<file path="src/rtl/ram_port_arbiter_pkg.sv">
`default_nettype none
// +----------------------------------------------------------------------+
// | ram_port_arbiter_pkg                                                 |
// | Shared state encoding and requester indices for the RAM arbiter.     |
// | Revision: 1.0                                                        |
// +----------------------------------------------------------------------+
package ram_port_arbiter_pkg;

  typedef enum logic [1:0] {
    IDLE = 2'd0,
    OWN0 = 2'd1,
    OWN1 = 2'd2
  } arb_state_e;

  localparam logic REQ_IDX_0 = 1'b0;
  localparam logic REQ_IDX_1 = 1'b1;

endpackage
`default_nettype wire

</file>
<file path="src/rtl/rr_arbiter2.sv">
`default_nettype none
// +----------------------------------------------------------------------+
// | rr_arbiter2                                                          |
// | Combinational two-way round-robin pick; ties go to the non-last one. |
// | Revision: 1.0                                                        |
// +----------------------------------------------------------------------+
module rr_arbiter2
  import ram_port_arbiter_pkg::*;
(
  input  logic [1:0] req,
  input  logic       last,
  output logic [1:0] gnt
);

  always_comb begin
    gnt = 2'b00;
    if (req[0] && req[1]) begin
      if (last == REQ_IDX_0) gnt[1] = 1'b1;
      else                   gnt[0] = 1'b1;
    end else begin
      gnt = req;
    end
  end

endmodule
`default_nettype wire

</file>
<file path="src/rtl/ram_port_arbiter.sv">
`default_nettype none
// +----------------------------------------------------------------------+
// | ram_port_arbiter                                                     |
// | Two requesters sharing one RAM port, round-robin with lock bursts.   |
// | Revision: 1.0                                                        |
// +----------------------------------------------------------------------+
module ram_port_arbiter
  import ram_port_arbiter_pkg::*;
#(
  parameter int DATA_WIDTH = 32,
  parameter int ADDR_WIDTH = 12
) (
  input  logic                  clk,
  input  logic                  rst_n,
  input  logic                  req0,
  input  logic                  we0,
  input  logic [ADDR_WIDTH-1:0] addr0,
  input  logic [DATA_WIDTH-1:0] wdata0,
  input  logic                  lock0,
  output logic                  gnt0,
  output logic                  rvalid0,
  output logic [DATA_WIDTH-1:0] rdata0,
  input  logic                  req1,
  input  logic                  we1,
  input  logic [ADDR_WIDTH-1:0] addr1,
  input  logic [DATA_WIDTH-1:0] wdata1,
  input  logic                  lock1,
  output logic                  gnt1,
  output logic                  rvalid1,
  output logic [DATA_WIDTH-1:0] rdata1,
  output logic [ADDR_WIDTH-1:0] mem_addr,
  output logic                  mem_we,
  output logic [DATA_WIDTH-1:0] mem_din,
  input  logic [DATA_WIDTH-1:0] mem_dout
);

  arb_state_e            state_q, state_d;
  logic                  last_q, last_d;
  logic [1:0]            rvalid_q, rvalid_d;
  logic [DATA_WIDTH-1:0] rdata0_q, rdata0_d;
  logic [DATA_WIDTH-1:0] rdata1_q, rdata1_d;
  logic [ADDR_WIDTH-1:0] mem_addr_q, mem_addr_d;
  logic [DATA_WIDTH-1:0] mem_din_q, mem_din_d;
  logic [1:0]            arb_gnt;
  logic [1:0]            gnt;
  logic                  mem_we_c;

  rr_arbiter2 u_rr (
    .req  ({req1, req0}),
    .last (last_q),
    .gnt  (arb_gnt)
  );

  always_comb begin
    gnt = 2'b00;
    case (state_q)
      IDLE:    gnt = arb_gnt;
      OWN0:    gnt[0] = req0;
      OWN1:    gnt[1] = req1;
      default: gnt = 2'b00;
    endcase
    // Nothing is granted while reset is being sampled.
    if (!rst_n) gnt = 2'b00;
  end

  always_comb begin
    mem_addr_d = mem_addr_q;
    mem_din_d  = mem_din_q;
    mem_we_c   = 1'b0;
    last_d     = last_q;
    if (gnt[0]) begin
      mem_addr_d = addr0;
      mem_din_d  = wdata0;
      mem_we_c   = we0;
      last_d     = REQ_IDX_0;
    end else if (gnt[1]) begin
      mem_addr_d = addr1;
      mem_din_d  = wdata1;
      mem_we_c   = we1;
      last_d     = REQ_IDX_1;
    end
    rvalid_d = {gnt[1] & ~we1, gnt[0] & ~we0};
    rdata0_d = rvalid_d[0] ? mem_dout : rdata0_q;
    rdata1_d = rvalid_d[1] ? mem_dout : rdata1_q;
  end

  always_comb begin
    state_d = state_q;
    case (state_q)
      IDLE: begin
        if (gnt[0] && lock0)      state_d = OWN0;
        else if (gnt[1] && lock1) state_d = OWN1;
      end
      OWN0:    if (!lock0) state_d = IDLE;
      OWN1:    if (!lock1) state_d = IDLE;
      default: state_d = IDLE;
    endcase
  end

  always_ff @(posedge clk) begin
    if (!rst_n) begin
      state_q    <= IDLE;
      last_q     <= REQ_IDX_1;
      rvalid_q   <= 2'b00;
      rdata0_q   <= '0;
      rdata1_q   <= '0;
      mem_addr_q <= '0;
      mem_din_q  <= '0;
    end else begin
      state_q    <= state_d;
      last_q     <= last_d;
      rvalid_q   <= rvalid_d;
      rdata0_q   <= rdata0_d;
      rdata1_q   <= rdata1_d;
      mem_addr_q <= mem_addr_d;
      mem_din_q  <= mem_din_d;
    end
  end

  assign gnt0     = gnt[0];
  assign gnt1     = gnt[1];
  // A read granted just before reset must not surface its valid.
  assign rvalid0  = rvalid_q[0] & rst_n;
  assign rvalid1  = rvalid_q[1] & rst_n;
  assign rdata0   = rdata0_q;
  assign rdata1   = rdata1_q;
  assign mem_addr = mem_addr_d;
  assign mem_din  = mem_din_d;
  assign mem_we   = mem_we_c;

endmodule
`default_nettype wire

</file>
<file path="config.mk">
export PLATFORM = asap7
export DESIGN_NAME = ram_port_arbiter
export DESIGN_NICKNAME = d
export VERILOG_FILES = /design/src/rtl/ram_port_arbiter_pkg.sv /design/src/rtl/rr_arbiter2.sv /design/src/rtl/ram_port_arbiter.sv
export SDC_FILE = /design/constraint.sdc
export NUM_CORES = 1
export LEC_CHECK = 0
export CORE_ASPECT_RATIO = 0.5
export CORE_MARGIN = 1
export CORE_UTILIZATION = 50
export CORNER = BC
export DETAILED_ROUTE_END_ITERATION = 10
export DONT_BUFFER_PORTS = 1
export GPL_TIMING_DRIVEN = 0
export HOLD_SLACK_MARGIN = 10.0
export PLACE_DENSITY = 0.7
export SLEW_MARGIN = 20
export SYNTH_ARGS = -nofsm -noshare
export SYNTH_HDL_FRONTEND = slang
export SYNTH_HIERARCHICAL = 1
export SYNTH_MINIMUM_KEEP_SIZE = 0
export SYNTH_SLANG_ARGS = --single-unit
</file>
<file path="constraint.sdc">
# times in ps, capacitances in fF
create_clock -name clk -period 180 [get_ports clk]
set_input_delay 27 -clock clk [delete_from_list [all_inputs] [get_ports clk]]
set_output_delay 27 -clock clk [all_outputs]
set_load 10 [all_outputs]
</file>
<file path="asap7_excerpts/config.mk">
# From asap7/config.mk (excerpt)
# A value set with ?= is a default, which the design's own settings replace.
export DONT_USE_CELLS          = *x1p*_ASAP7* *xp*_ASAP7*
export DONT_USE_CELLS          += SDF* ICG*
export PLACE_DENSITY ?= 0.60
export MIN_ROUTING_LAYER       ?= M2
export MIN_CLK_ROUTING_LAYER   ?= M4
export MAX_ROUTING_LAYER       ?= M7
</file>
<file path="asap7_excerpts/tech.lef">
# From asap7/lef/asap7_tech_1x_201209.lef (excerpt)
LAYER M1
  TYPE ROUTING ;
  DIRECTION VERTICAL ;
  PITCH 0.036 ;
  WIDTH 0.018 ;
END M1
LAYER M2
  TYPE ROUTING ;
  DIRECTION HORIZONTAL ;
  WIDTH 0.018 ;
  PITCH 0.045 0.036 ;
END M2
LAYER M3
  TYPE ROUTING ;
  DIRECTION VERTICAL ;
  PITCH 0.036 ;
  WIDTH 0.018 ;
END M3
LAYER M4
  TYPE ROUTING ;
  DIRECTION HORIZONTAL ;
  PITCH 0.048 ;
  WIDTH 0.024 ;
END M4
LAYER M5
  TYPE ROUTING ;
  DIRECTION VERTICAL ;
  PITCH 0.048 ;
  WIDTH 0.024 ;
END M5
LAYER M6
  TYPE ROUTING ;
  DIRECTION HORIZONTAL ;
  PITCH 0.064 ;
  WIDTH 0.032 ;
END M6
LAYER M7
  TYPE ROUTING ;
  DIRECTION VERTICAL ;
  PITCH 0.064 ;
  WIDTH 0.032 ;
  TYPE ROUTING ;
  DIRECTION VERTICAL ;
END M7
# From asap7/lef/asap7sc7p5t_28_R_1x_220121a.lef (excerpt)
SITE asap7sc7p5t
  CLASS CORE ;
  SIZE 0.054 BY 0.270 ;
END asap7sc7p5t
</file>
<file path="asap7_excerpts/setRC.tcl">
# From asap7/setRC.tcl (excerpt)
# Resistance in kohm and capacitance in fF, per um of wire. Final timing uses extracted values instead.
set_layer_rc -layer M2 -resistance 4.62311E-02 -capacitance 1.84542E-01
set_layer_rc -layer M3 -resistance 3.63251E-02 -capacitance 1.53955E-01
set_layer_rc -layer M4 -resistance 2.03083E-02 -capacitance 1.89434E-01
set_layer_rc -layer M5 -resistance 1.93005E-02 -capacitance 1.71593E-01
set_layer_rc -layer M6 -resistance 1.18619E-02 -capacitance 1.76146E-01
set_layer_rc -layer M7 -resistance 1.25311E-02 -capacitance 1.47030E-01
set_wire_rc -signal -resistance 3.23151E-02 -capacitance 1.73323E-01
set_wire_rc -clock -resistance 5.13971E-02 -capacitance 1.44549E-01
</file>
<file path="asap7_excerpts/cells.lib">
/* Excerpt of the cell library that the flow read, with its values unchanged. Cells: for some kinds
   of gate, the type with the most total area after synthesis of the first run. It also covers part
   of the worst setup path after synthesis of the first run. Delay tables are given for some arcs of
   that path, cut to the rows and columns near its slews and loads. Where several tables fit an
   arc's edges, the slowest sets its delay; tables that set no delay on this path are left out. All
   files have the units and conditions of the first. Other cells, attributes and tables are omitted.
   */
/* asap7/lib/NLDM/asap7sc7p5t_AO_RVT_FF_nldm_211120.lib.gz */
library (asap7sc7p5t_AO_RVT_FF_nldm_211120) {
  delay_model : table_lookup;
  capacitive_load_unit (1,ff);
  leakage_power_unit : "1pW";
  time_unit : "1ps";
  voltage_unit : "1V";
  input_threshold_pct_fall : 50;
  input_threshold_pct_rise : 50;
  nom_temperature : 0;
  nom_voltage : 0.77;
  output_threshold_pct_fall : 50;
  output_threshold_pct_rise : 50;
  slew_lower_threshold_pct_fall : 10;
  slew_lower_threshold_pct_rise : 10;
  slew_upper_threshold_pct_fall : 90;
  slew_upper_threshold_pct_rise : 90;
  operating_conditions (PVT_0P77V_0C) {
    process : 1;
    temperature : 0;
    voltage : 0.77;
  }
  lu_table_template (delay_template_7x7_x1) {
    variable_1 : input_net_transition;
    variable_2 : total_output_net_capacitance;
  }
  cell (AO32x1_ASAP7_75t_R) {
    area : 0.11664;
    pin (Y) {
      direction : output;
      function : "(A1 * A2 * A3) + (B1 * B2)";
      max_capacitance : 46.08;
      timing () {
        related_pin : "B1";
        timing_sense : positive_unate;
        timing_type : combinational;
        when : "(A1 * A2 * !A3 * B2)";
        cell_fall (delay_template_7x7_x1) {
          index_1 ("5, 10, 20");
          index_2 ("5.76, 11.52");
          values ( \
            "34.2047, 47.7823", \
            "35.5309, 49.246", \
            "38.6224, 52.2171" \
          );
        }
      }
    }
    pin (A1) {
      direction : input;
      capacitance : 0.555933;
      rise_capacitance : 0.551033;
      fall_capacitance : 0.555933;
    }
    pin (A2) {
      direction : input;
      capacitance : 0.469737;
      rise_capacitance : 0.469737;
      fall_capacitance : 0.466388;
    }
    pin (A3) {
      direction : input;
      capacitance : 0.517448;
      rise_capacitance : 0.517448;
      fall_capacitance : 0.513832;
    }
    pin (B1) {
      direction : input;
      capacitance : 0.485909;
      rise_capacitance : 0.485159;
      fall_capacitance : 0.485909;
    }
    pin (B2) {
      direction : input;
      capacitance : 0.443089;
      rise_capacitance : 0.443089;
      fall_capacitance : 0.437955;
    }
  }
  cell (AOI21x1_ASAP7_75t_R) {
    area : 0.11664;
    leakage_power () {
      value : 80.7926;
    }
    pin (Y) {
      direction : output;
      function : "(!A1 * !B) + (!A2 * !B)";
      max_capacitance : 23.04;
    }
    pin (A1) {
      direction : input;
      capacitance : 1.23979;
      rise_capacitance : 1.22328;
      fall_capacitance : 1.23979;
    }
    pin (A2) {
      direction : input;
      capacitance : 1.08977;
      rise_capacitance : 1.08884;
      fall_capacitance : 1.08977;
    }
    pin (B) {
      direction : input;
      capacitance : 1.24162;
      rise_capacitance : 1.24162;
      fall_capacitance : 1.23913;
    }
  }
}
/* asap7/lib/NLDM/asap7sc7p5t_INVBUF_RVT_FF_nldm_220122.lib.gz */
library (asap7sc7p5t_INVBUF_RVT_FF_nldm_211120) {
  lu_table_template (delay_template_7x7_x1) {
    variable_1 : input_net_transition;
    variable_2 : total_output_net_capacitance;
  }
  cell (BUFx2_ASAP7_75t_R) {
    area : 0.0729;
    leakage_power () {
      value : 86.9786;
    }
    pin (Y) {
      direction : output;
      function : "A";
      max_capacitance : 92.16;
    }
    pin (A) {
      direction : input;
      capacitance : 0.577042;
      rise_capacitance : 0.577042;
      fall_capacitance : 0.576706;
    }
  }
  cell (BUFx3_ASAP7_75t_R) {
    area : 0.08748;
    pin (Y) {
      direction : output;
      function : "A";
      max_capacitance : 92.16;
      timing () {
        related_pin : "A";
        timing_sense : positive_unate;
        timing_type : combinational;
        cell_fall (delay_template_7x7_x1) {
          index_1 ("10, 20, 40");
          index_2 ("5.76, 11.52");
          values ( \
            "18.1104, 22.91", \
            "21.196, 26.0084", \
            "26.0286, 30.9357" \
          );
        }
      }
    }
    pin (A) {
      direction : input;
      capacitance : 0.693513;
      rise_capacitance : 0.693366;
      fall_capacitance : 0.693513;
    }
  }
  cell (INVx1_ASAP7_75t_R) {
    area : 0.04374;
    pin (Y) {
      direction : output;
      function : "!A";
      max_capacitance : 46.08;
      timing () {
        related_pin : "A";
        timing_sense : negative_unate;
        timing_type : combinational;
        cell_rise (delay_template_7x7_x1) {
          index_1 ("10, 20");
          index_2 ("1.44, 2.88, 5.76");
          values ( \
            "8.77241, 12.5882, 20.1878", \
            "11.5546, 16.0743, 23.6779" \
          );
        }
      }
    }
    pin (A) {
      direction : input;
      capacitance : 0.683716;
      rise_capacitance : 0.683678;
      fall_capacitance : 0.683716;
    }
  }
}
/* asap7/lib/NLDM/asap7sc7p5t_OA_RVT_FF_nldm_211120.lib.gz */
library (asap7sc7p5t_OA_RVT_FF_nldm_211120) {
  lu_table_template (delay_template_7x7_x1) {
    variable_1 : input_net_transition;
    variable_2 : total_output_net_capacitance;
  }
  cell (OA211x2_ASAP7_75t_R) {
    area : 0.11664;
    leakage_power () {
      value : 109.87;
    }
    pin (Y) {
      direction : output;
      function : "(A1 * B * C) + (A2 * B * C)";
      max_capacitance : 92.16;
      timing () {
        related_pin : "A2";
        timing_sense : positive_unate;
        timing_type : combinational;
        cell_fall (delay_template_7x7_x1) {
          index_1 ("10, 20");
          index_2 ("1.44, 2.88");
          values ( \
            "23.5575, 26.3436", \
            "26.6167, 29.4031" \
          );
        }
      }
    }
    pin (A1) {
      direction : input;
      capacitance : 0.541166;
      rise_capacitance : 0.536639;
      fall_capacitance : 0.541166;
    }
    pin (A2) {
      direction : input;
      capacitance : 0.570419;
      rise_capacitance : 0.570067;
      fall_capacitance : 0.570419;
    }
    pin (B) {
      direction : input;
      capacitance : 0.437017;
      rise_capacitance : 0.437017;
      fall_capacitance : 0.430291;
    }
    pin (C) {
      direction : input;
      capacitance : 0.447261;
      rise_capacitance : 0.447261;
      fall_capacitance : 0.439142;
    }
  }
}
/* asap7/lib/NLDM/asap7sc7p5t_SIMPLE_RVT_FF_nldm_211120.lib.gz */
library (asap7sc7p5t_SIMPLE_RVT_FF_nldm_250407) {
  lu_table_template (delay_template_7x7) {
    variable_1 : input_net_transition;
    variable_2 : total_output_net_capacitance;
  }
  cell (AND2x2_ASAP7_75t_R) {
    area : 0.08748;
    pin (Y) {
      direction : output;
      function : "(A * B)";
      max_capacitance : 92.16;
      timing () {
        related_pin : "B";
        timing_sense : positive_unate;
        timing_type : combinational;
        cell_rise (delay_template_7x7) {
          index_1 ("5, 10");
          index_2 ("1.44, 2.88");
          values ( \
            "14.5526, 17.064", \
            "16.0074, 18.5079" \
          );
        }
      }
    }
    pin (A) {
      direction : input;
      capacitance : 0.565527;
      rise_capacitance : 0.565527;
      fall_capacitance : 0.554236;
    }
    pin (B) {
      direction : input;
      capacitance : 0.577011;
      rise_capacitance : 0.576139;
      fall_capacitance : 0.577011;
    }
  }
  cell (AND4x1_ASAP7_75t_R) {
    area : 0.10206;
    cell_leakage_power : 60.849;
    leakage_power () {
      value : 60.849;
    }
    pin (Y) {
      direction : output;
      function : "(A * B * C * D)";
      max_capacitance : 46.08;
    }
    pin (A) {
      direction : input;
      capacitance : 0.65759;
      rise_capacitance : 0.656388;
      fall_capacitance : 0.65759;
    }
    pin (B) {
      direction : input;
      capacitance : 0.613859;
      rise_capacitance : 0.613859;
      fall_capacitance : 0.603316;
    }
    pin (C) {
      direction : input;
      capacitance : 0.612111;
      rise_capacitance : 0.612111;
      fall_capacitance : 0.600632;
    }
    pin (D) {
      direction : input;
      capacitance : 0.630056;
      rise_capacitance : 0.630056;
      fall_capacitance : 0.617848;
    }
  }
}
/* asap7/lib/NLDM/asap7sc7p5t_SEQ_RVT_FF_nldm_220123.lib */
library (asap7sc7p5t_SEQ_RVT_FF_nldm_220123) {
  lu_table_template (delay_template_7x7) {
    variable_1 : input_net_transition;
    variable_2 : total_output_net_capacitance;
  }
  cell (DFFHQNx1_ASAP7_75t_R) {
    area : 0.2916;
    leakage_power () {
      value : 150.698;
    }
    pin (QN) {
      direction : output;
      function : "IQN";
      max_capacitance : 46.08;
      timing () {
        related_pin : "CLK";
        timing_sense : non_unate;
        timing_type : rising_edge;
        cell_fall (delay_template_7x7) {
          index_1 ("5, 10");
          index_2 ("0.72, 1.44, 2.88");
          values ( \
            "32.221, 35.789, 41.5655", \
            "33.746, 37.3171, 43.095" \
          );
        }
      }
    }
    pin (CLK) {
      direction : input;
      capacitance : 0.52201;
      rise_capacitance : 0.517449;
      fall_capacitance : 0.52201;
    }
    pin (D) {
      direction : input;
      capacitance : 0.62135;
      rise_capacitance : 0.62135;
      fall_capacitance : 0.619256;
    }
    ff (IQN,IQNN) {
      clocked_on : "CLK";
      next_state : "!D";
    }
  }
}
</file>
Use of the excerpt's cells after synthesis of the first run
{"lib_cell": "DFFHQNx1", "n": 113, "total_area_um2": 32.951}
{"lib_cell": "AND4x1", "n": 66, "total_area_um2": 6.736}
{"lib_cell": "AND2x2", "n": 73, "total_area_um2": 6.386}
{"lib_cell": "AOI21x1", "n": 46, "total_area_um2": 5.365}
{"lib_cell": "OA211x2", "n": 46, "total_area_um2": 5.365}
{"lib_cell": "AO32x1", "n": 45, "total_area_um2": 5.249}
{"lib_cell": "BUFx2", "n": 60, "total_area_um2": 4.374}
{"lib_cell": "INVx1", "n": 74, "total_area_um2": 3.237}
{"lib_cell": "BUFx3", "n": 9, "total_area_um2": 0.787}
{"lib_cell": "types not in the excerpt (11)", "n": 174, "total_area_um2": 17.117}
{"lib_cell": "all cells", "n": 706, "total_area_um2": 87.567}

Slew, load and delay along the worst setup path after synthesis of the first run
Ideal clock, no wire load.
{"block": "synth_path_start", "path_kind": "reg-to-output", "launch_clk_at_ps": 0.0}
{"lib_cell": "DFFHQNx1", "pins": "CLK->QN", "edges": "rise->fall", "input_slew_ps": 0.0, "fanout": 2, "load_cap_fF": 1.73, "cell_delay_ps": 35.4, "out_arrival_ps": 35.4}
{"lib_cell": "INVx1", "pins": "A->Y", "edges": "fall->rise", "input_slew_ps": 18.8, "fanout": 2, "load_cap_fF": 1.83, "cell_delay_ps": 12.4, "out_arrival_ps": 47.9}
{"lib_cell": "OA21x2", "pins": "A1->Y", "edges": "rise->rise", "input_slew_ps": 15.7, "fanout": 3, "load_cap_fF": 1.76, "cell_delay_ps": 19.4, "out_arrival_ps": 67.3}
{"lib_cell": "AND2x2", "pins": "B->Y", "edges": "rise->rise", "input_slew_ps": 9.7, "fanout": 2, "load_cap_fF": 1.87, "cell_delay_ps": 16.7, "out_arrival_ps": 83.9}
{"lib_cell": "AOI21x1", "pins": "B->Y", "edges": "rise->fall", "input_slew_ps": 10.0, "fanout": 2, "load_cap_fF": 1.27, "cell_delay_ps": 7.7, "out_arrival_ps": 91.7}
{"lib_cell": "BUFx3", "pins": "A->Y", "edges": "fall->fall", "input_slew_ps": 13.4, "fanout": 10, "load_cap_fF": 6.25, "cell_delay_ps": 19.6, "out_arrival_ps": 111.2}
{"lib_cell": "BUFx2", "pins": "A->Y", "edges": "fall->fall", "input_slew_ps": 13.6, "fanout": 10, "load_cap_fF": 6.39, "cell_delay_ps": 22.9, "out_arrival_ps": 134.2}
{"lib_cell": "OA211x2", "pins": "A2->Y", "edges": "fall->fall", "input_slew_ps": 18.8, "fanout": 1, "load_cap_fF": 0.49, "cell_delay_ps": 24.4, "out_arrival_ps": 158.6}
{"lib_cell": "AO32x1", "pins": "B1->Y", "edges": "fall->fall", "input_slew_ps": 8.8, "fanout": 1, "load_cap_fF": 10.00, "cell_delay_ps": 45.3, "out_arrival_ps": 203.9}
{"block": "synth_path_end", "t_arrival_ps": 203.9, "required_ps": 153.0, "slack_ps": -50.9}

==> results of run 1 <==
==> how the worst min path moves through the flow <==
stage / end / slack [ps] / depth (start not counted)
finish: rdata0[11] / 11 / 5
floorplan: state_q[1] / 27 / 1
detailed placement: state_q[1] / 27 / 1
CTS: state_q[0] / -11 / 2
global route: rdata0[30] / 10 / 5
global placement: state_q[1] / 27 / 1
==> per-layer routing <==
metal	global-route usage	wire length, um	vias to the layer above
M5	0.0529	167	0
M6	0	0	0
M7	0	0	-
M3	0.240	1220	837
M1	-	-	3194
M4	0.0447	326	189
M2	0.277	932	4362
==> through the flow <==
step	utilization	hold slack [ps]
final	0.705	11.5
after global routing	0.705	10.1
after CTS	0.651	-10.8
after detailed placement	0.529	27.1
after global placement	0.529	26.9
after floorplan	-	26.5
==> registers in the layout, indices dropped and copies added, names as in the netlist <==
signal and flops:
last_q 1, rvalid_q 2, state_q 2, rdata1 32
mem_addr_q 12, mem_din_q 32, rdata0 32
==> power by group through the flow <==
stage | Clock (uW) | Sequential, uW | Combinational [uW]
after floorplan | 0 | 1110 | 833
after global placement | 0 | 1110 | 894
after detailed placement | 0 | 1110 | 897
after CTS | 1450 | 1080 | 1010
final | 1450 | 1080 | 1090
after global routing | 1490 | 1080 | 1120
==> what timing repair did <==
item | CTS | global route
setup endpoints to repair | 158 | 158
pin swaps | 21 | 11
resized for setup | 28 | 6
hold buffers | 165 | 124
setup buffers | 8 | 1
cloned | 11 | 0
hold endpoints to repair | 112 | 50
==> layout make-up <==
cell class                      count  area [sq um]  share of cell area
Buffer                             77          7.77              0.0643
Clock inverter                      2         0.175             0.00145
Multi-Input combinational cell    441          45.1               0.373
Inverter                           75          3.32              0.0275
Sequential cell                   113          33.0               0.272
Clock buffer                       28          6.39              0.0528
Tap cell                           68          1.98              0.0164
Timing Repair Buffer              307          23.3               0.192
==> cells by family (layout without fill, tap and decap cells) <==
| kind of cell | count (synthesis) | after routing | share of synthesized area |
|---|---|---|---|
| and+or+nand+nor | 188 | 188 | 0.201 |
| AOI/OAI and AO/OA | 252 | 253 | 0.310 |
| DFF | 113 | 113 | 0.376 |
| buffers and inverters | 153 | 489 | 0.113 |
==> worst max-delay path, delay by kind of cell, from the launching register on <==
kind	cells	cell delay (ps)
DFF	1	43
AOI/OAI and AO/OA	4	107
and+or+nand+nor	1	16
buffers and inverters	2	29
==> Yosys cell counts <==
library cell and instances:
DFFHQNx1 113, INVx1 74, AND3x1 1, BUFx3 9
BUFx6f 7, BUFx12f 1, BUFx2 60, AO32x1 45
OR3x1 45, AND2x2 73, NAND3x2 1, AO21x1 39
BUFx4f 1, AND4x1 66, OA21x2 47, INVx2 1
AO21x2 29, NAND2x1 2, OA211x2 46, AOI21x1 46
==> impl_metrics.toml, run 1 <==
[worst_setup_path]
crit_path_end_kind = "primary output"
r2r-start = "last_q"
critPathSlowestCell = "DFFHQNx1"
crit_arrival_ps = 259
critPathKind = "reg2out"
slowest_delay_ps = 43
r2r_cells = 10
crit_required_ps = 153
critPathMostFrequentCell = "OA21x2"
crit_path_end = "mem_din[12]"
cp-startpoint = "last_q"
crit_path_start_kind = "flip-flop"
crit_path_cell_trace = "INVx2, OA21x2, AND2x4, AO21x2, BUFx6f, AO32x1, OA21x2"
critPathMaxFanout = 10
r2r_slack_ps = -35
r2r_end = "rdata1[30]"

[floorplan]
io_pins = 241
die_h_um = 11.4
fp.dieW_um = 20.7
die-area_sq_um = 235
initial_core_util = 0.511
rows = 34
core_sq_um = 172

[routing]
wl_per_cell_um = 2.38
routed_via_density = 7.72
ant_nets = 0
drt_iter0_drc = 172
drc = 0
wl_mm = 2.65
vias = 8582
drtPass1Iterations = 4

[status]
outcome = "finished with violations"
failed_checks = "negative setup slack"

[synthesis]
yosys.area.top_type = "DFFHQNx1"
synthTopCellsByArea = "DFFHQNx1 38%, AND4x1 7.7%, AND2x2 7.3%"
ys_ff_latch = 113
syn_area_per_cell_sq_um = 0.124
syn-cell-area_sq_um = 87.6
yosys_warnings = 33
ys_seq_area_frac = 0.376
synthesis.nets = 834
synth_top_area_share = 0.376
syn_inst = 706
synth.distinct_cells = 20

[layout]
antenna_cells = 0
instances_no_fill = 1111
postLayoutCellArea_sq_um = 121
most-common-layout-cells = "339 x BUFx2, 113 x DFFHQNx1, 72 x INVx1"
layout_commonest_cell = "BUFx2"
syn_to_final_growth_pct = 38.1
fillerInstances = 820
drive_gt1_frac = 0.592
fin_nets = 1160

[power]
p_switching_uw = 1140
internal-power_uw = 2490
pwr-share-clk = 0.401
power_density_nw_per_um2 = 30000
leakagePower_uw = 0.0799
pwr-share-comb = 0.301
ir_drop_mv = 9.06
power_uw = 3620
swShare = 0.313
p_seq_frac = 0.299

[grt]
grt_pass1_vias = 7427
grt_first_pass_wirelength_mm = 3.72
grt_max_degree = 17
grt-ovfl-total = 0
grt_use_total = 0.125

[clocking]
insertion_delay_ps = 60
cts_root_buf = "BUFx4"
numClockSinks = 113
clkTransAtPathRegs_ps = 11
cts_max_level = 4
tritoncts = "built"
clockBufferDepth = 2
cts_buffers = 17

[timing]
fin_tns_setup_ps = -7273
hold_violations = 0
tightest_slew_ps = 75.0
fmax_mhz = 3490
max_slew_margin = 0.766
timing.final.crit_period_ps = 286
finalSetupViolCount = 157
skew_ps = 2.53
finalCritPeriodShare = 1.59
final.setup.worst_slack_ps = -106
rsz0062_at_grt = "true"
slew_violations = 0

[worst_hold_path]
min_path_type = "in2reg"
hp-start = "mem_dout[11]"

[place]
hpwl_mm = 1.67
place.gp.congestion = 0.565
portBuffers = 0
place_worst_setup_slack_ps = -49.7
placed_cell_area_sq_um = 90.8
dp_cells = 774

[flow_run]
maxCapViolCount = 0
No activity file was read; power rests on OpenSTA's default activity.
==> run 2: changes to the inputs <==
--- a/config.mk
+++ b/config.mk
@@ -5,7 +5,6 @@
 export SDC_FILE = /design/constraint.sdc
 export NUM_CORES = 1
 export LEC_CHECK = 0
-export CORE_ASPECT_RATIO = 0.5
 export CORE_MARGIN = 1
 export CORE_UTILIZATION = 50
 export CORNER = BC
@@ -14,6 +13,7 @@
 export GPL_TIMING_DRIVEN = 0
 export HOLD_SLACK_MARGIN = 10.0
 export PLACE_DENSITY = 0.7
+export SKIP_CTS_REPAIR_TIMING = 1
 export SLEW_MARGIN = 20
 export SYNTH_ARGS = -nofsm -noshare
 export SYNTH_HDL_FRONTEND = slang
==> run 2 against run 1 <==
The run ends with negative hold slack, negative setup slack unresolved. Non-clock buffer count fell by 112. Clock skew rose by 0.31 ps. Setup slack improved by 2.7 ps. Via count fell by 7.0%. Count of clock-buffer cells in the layout fell by 1. Sequential cell count did not move. Critical path depth rose by 1. Sequential power barely moved. Register-to-register slack barely moved. Maximum frequency rose by 0.95%. Final cell count fell by 7.4%. Largest power group unchanged.
==> impl_metrics.toml, run 2 (synthesized netlist as in run 1, its figures left out) <==
[routing]
drtPass1Iterations = 4
wl_per_cell_um = 2.44
drc = 0
ant_nets = 0
route.m3.wl_mm = 1.22
wl_mm = 2.51
drt-m2-wl_um = 806
dr_wl_m4_um = 338
drt_iter0_drc = 178
vias = 7981
routed_via_density = 7.76

[clocking]
cts_buffers = 17
numClockSinks = 113
cts_max_level = 4
clkTransAtPathRegs_ps = 11
cts_root_buf = "BUFx4"
tritoncts = "built"
clockBufferDepth = 2
insertion_delay_ps = 60

[worst_setup_path]
critPathSlowestCell = "DFFHQNx1"
r2r_slack_ps = -36
r2r_cells = 10
crit_required_ps = 153
critPathTopFamily = "compound AO/OA/AOI/OAI gates"
r2r_end = "rdata1[5]"
slowest_delay_ps = 41
critPathMaxFanout = 7
crit_path_cell_trace = "INVx2, AOI21x1, AND2x2, AO21x1, BUFx6f, BUFx12f, OA211x2, AO32x2"
r2r-start = "last_q"
critPathKind = "reg2out"
worst-path-buf-inv = 3
crit_path_end_kind = "primary output"
crit_path_start_kind = "flip-flop"
crit_arrival_ps = 257

[place]
dp_cells = 802
hpwl_mm = 1.74
place.gp.congestion = 0.593
portBuffers = 0
place_worst_setup_slack_ps = -50.1

[timing]
holdWs_ps = -7.78
skew_ps = 2.83
max_slew_margin = 0.764
slew_violations = 0
finalSetupViolCount = 157
hold_violations = 20
tightest_slew_ps = 75.4
fin_tns_setup_ps = -7052
fmax_mhz = 3530
final.setup.worst_slack_ps = -104
timing.final.crit_period_ps = 284
finalCritPeriodShare = 1.58
rsz0062_at_grt = "true"

[layout]
drive_gt1_frac = 0.543
most-common-layout-cells = "224 x BUFx2, 113 x DFFHQNx1, 72 x INVx1"
fin_util = 0.660
fin_nets = 1048
syn_to_final_growth_pct = 28.8
antenna_cells = 0
layout_commonest_cell = "BUFx2"
instances_no_fill = 1029

[worst_hold_path]
hold_depth = 2
hold_path_end = "state_q[0]"
hp-start = "lock0"
min_path_type = "in2reg"

[floorplan]
die_h_um = 15.2
initial_core_util = 0.513
io_pins = 241
rows = 48
core_sq_um = 171
fp.dieW_um = 15.2
die-area_sq_um = 232

[grt]
grt_pass1_vias = 6557
grt_first_pass_wirelength_mm = 3.42
grt-ovfl-total = 0
grt_use_total = 0.117
grt_max_degree = 17

[status]
failed_checks = "negative hold slack, negative setup slack"
outcome = "finished with violations"

[power]
ir_drop_mv = 8.52
power_density_nw_per_um2 = 29500
leakagePower_uw = 0.0740

[flow_run]
maxCapViolCount = 0
==> run 2: cell count changes in the layout (fill, tap and decap cells not counted), sizes merged <==
cell  delta
BUF    -113
INV      +3
==> run 2: final cells by class <==
cell class	count	area [sq um]
clock buffer	27	5.03
clock inverter	5	0.437
tap	96	2.80
timing repair buffer	195	15.2
sequential	113	33.0
inverter	75	3.32
buffer	77	7.99
fill	856	58.0
multi-input combinational	441	45.1
==> run 2: worst max path at each step <==
stage / from / endpoint / slack, ps / cells after the start
after floorplan: last_q / mem_we / -35 / 8
after global placement: last_q / mem_we / -49 / 8
after detailed placement: last_q / mem_we / -50 / 8
after CTS: last_q / mem_we / -115 / 8
after global routing: last_q / mem_we / -112 / 8
final: last_q / mem_we / -104 / 8
==> run 2: per-stage QoR <==
step	power, uW	area (sq um)
after floorplan	1940	88.8
after detailed placement	2010	91.6
after CTS	3200	97.1
after global routing	3390	113
final	3330	113
after global placement	2000	91.6
==> run 2: worst register-to-register path, stage by stage (launching register included) <==
cell and delay, ps:
DFFHQNx1 41, INVx2 10, AOI21x1 10, AND2x2 15
AO21x1 17, BUFx6f 17, BUFx4f 19, BUFx3 17
NAND3x2 26, BUFx6f 20, AO21x2 15
==> run 2: routing by layer <==
metal / track usage / part of all wire
M7: 0 / 0
M6: 0 / 0
M5: 0.0558 / 0.056
M4: 0.0684 / 0.13
M3: 0.224 / 0.49
M2: 0.229 / 0.32
==> run 2: power by group <==
group          total [uW]  switching, uW  internal (uW)
clock network        1200            425            780
registers            1080           29.1           1050
logic                1040            657            382
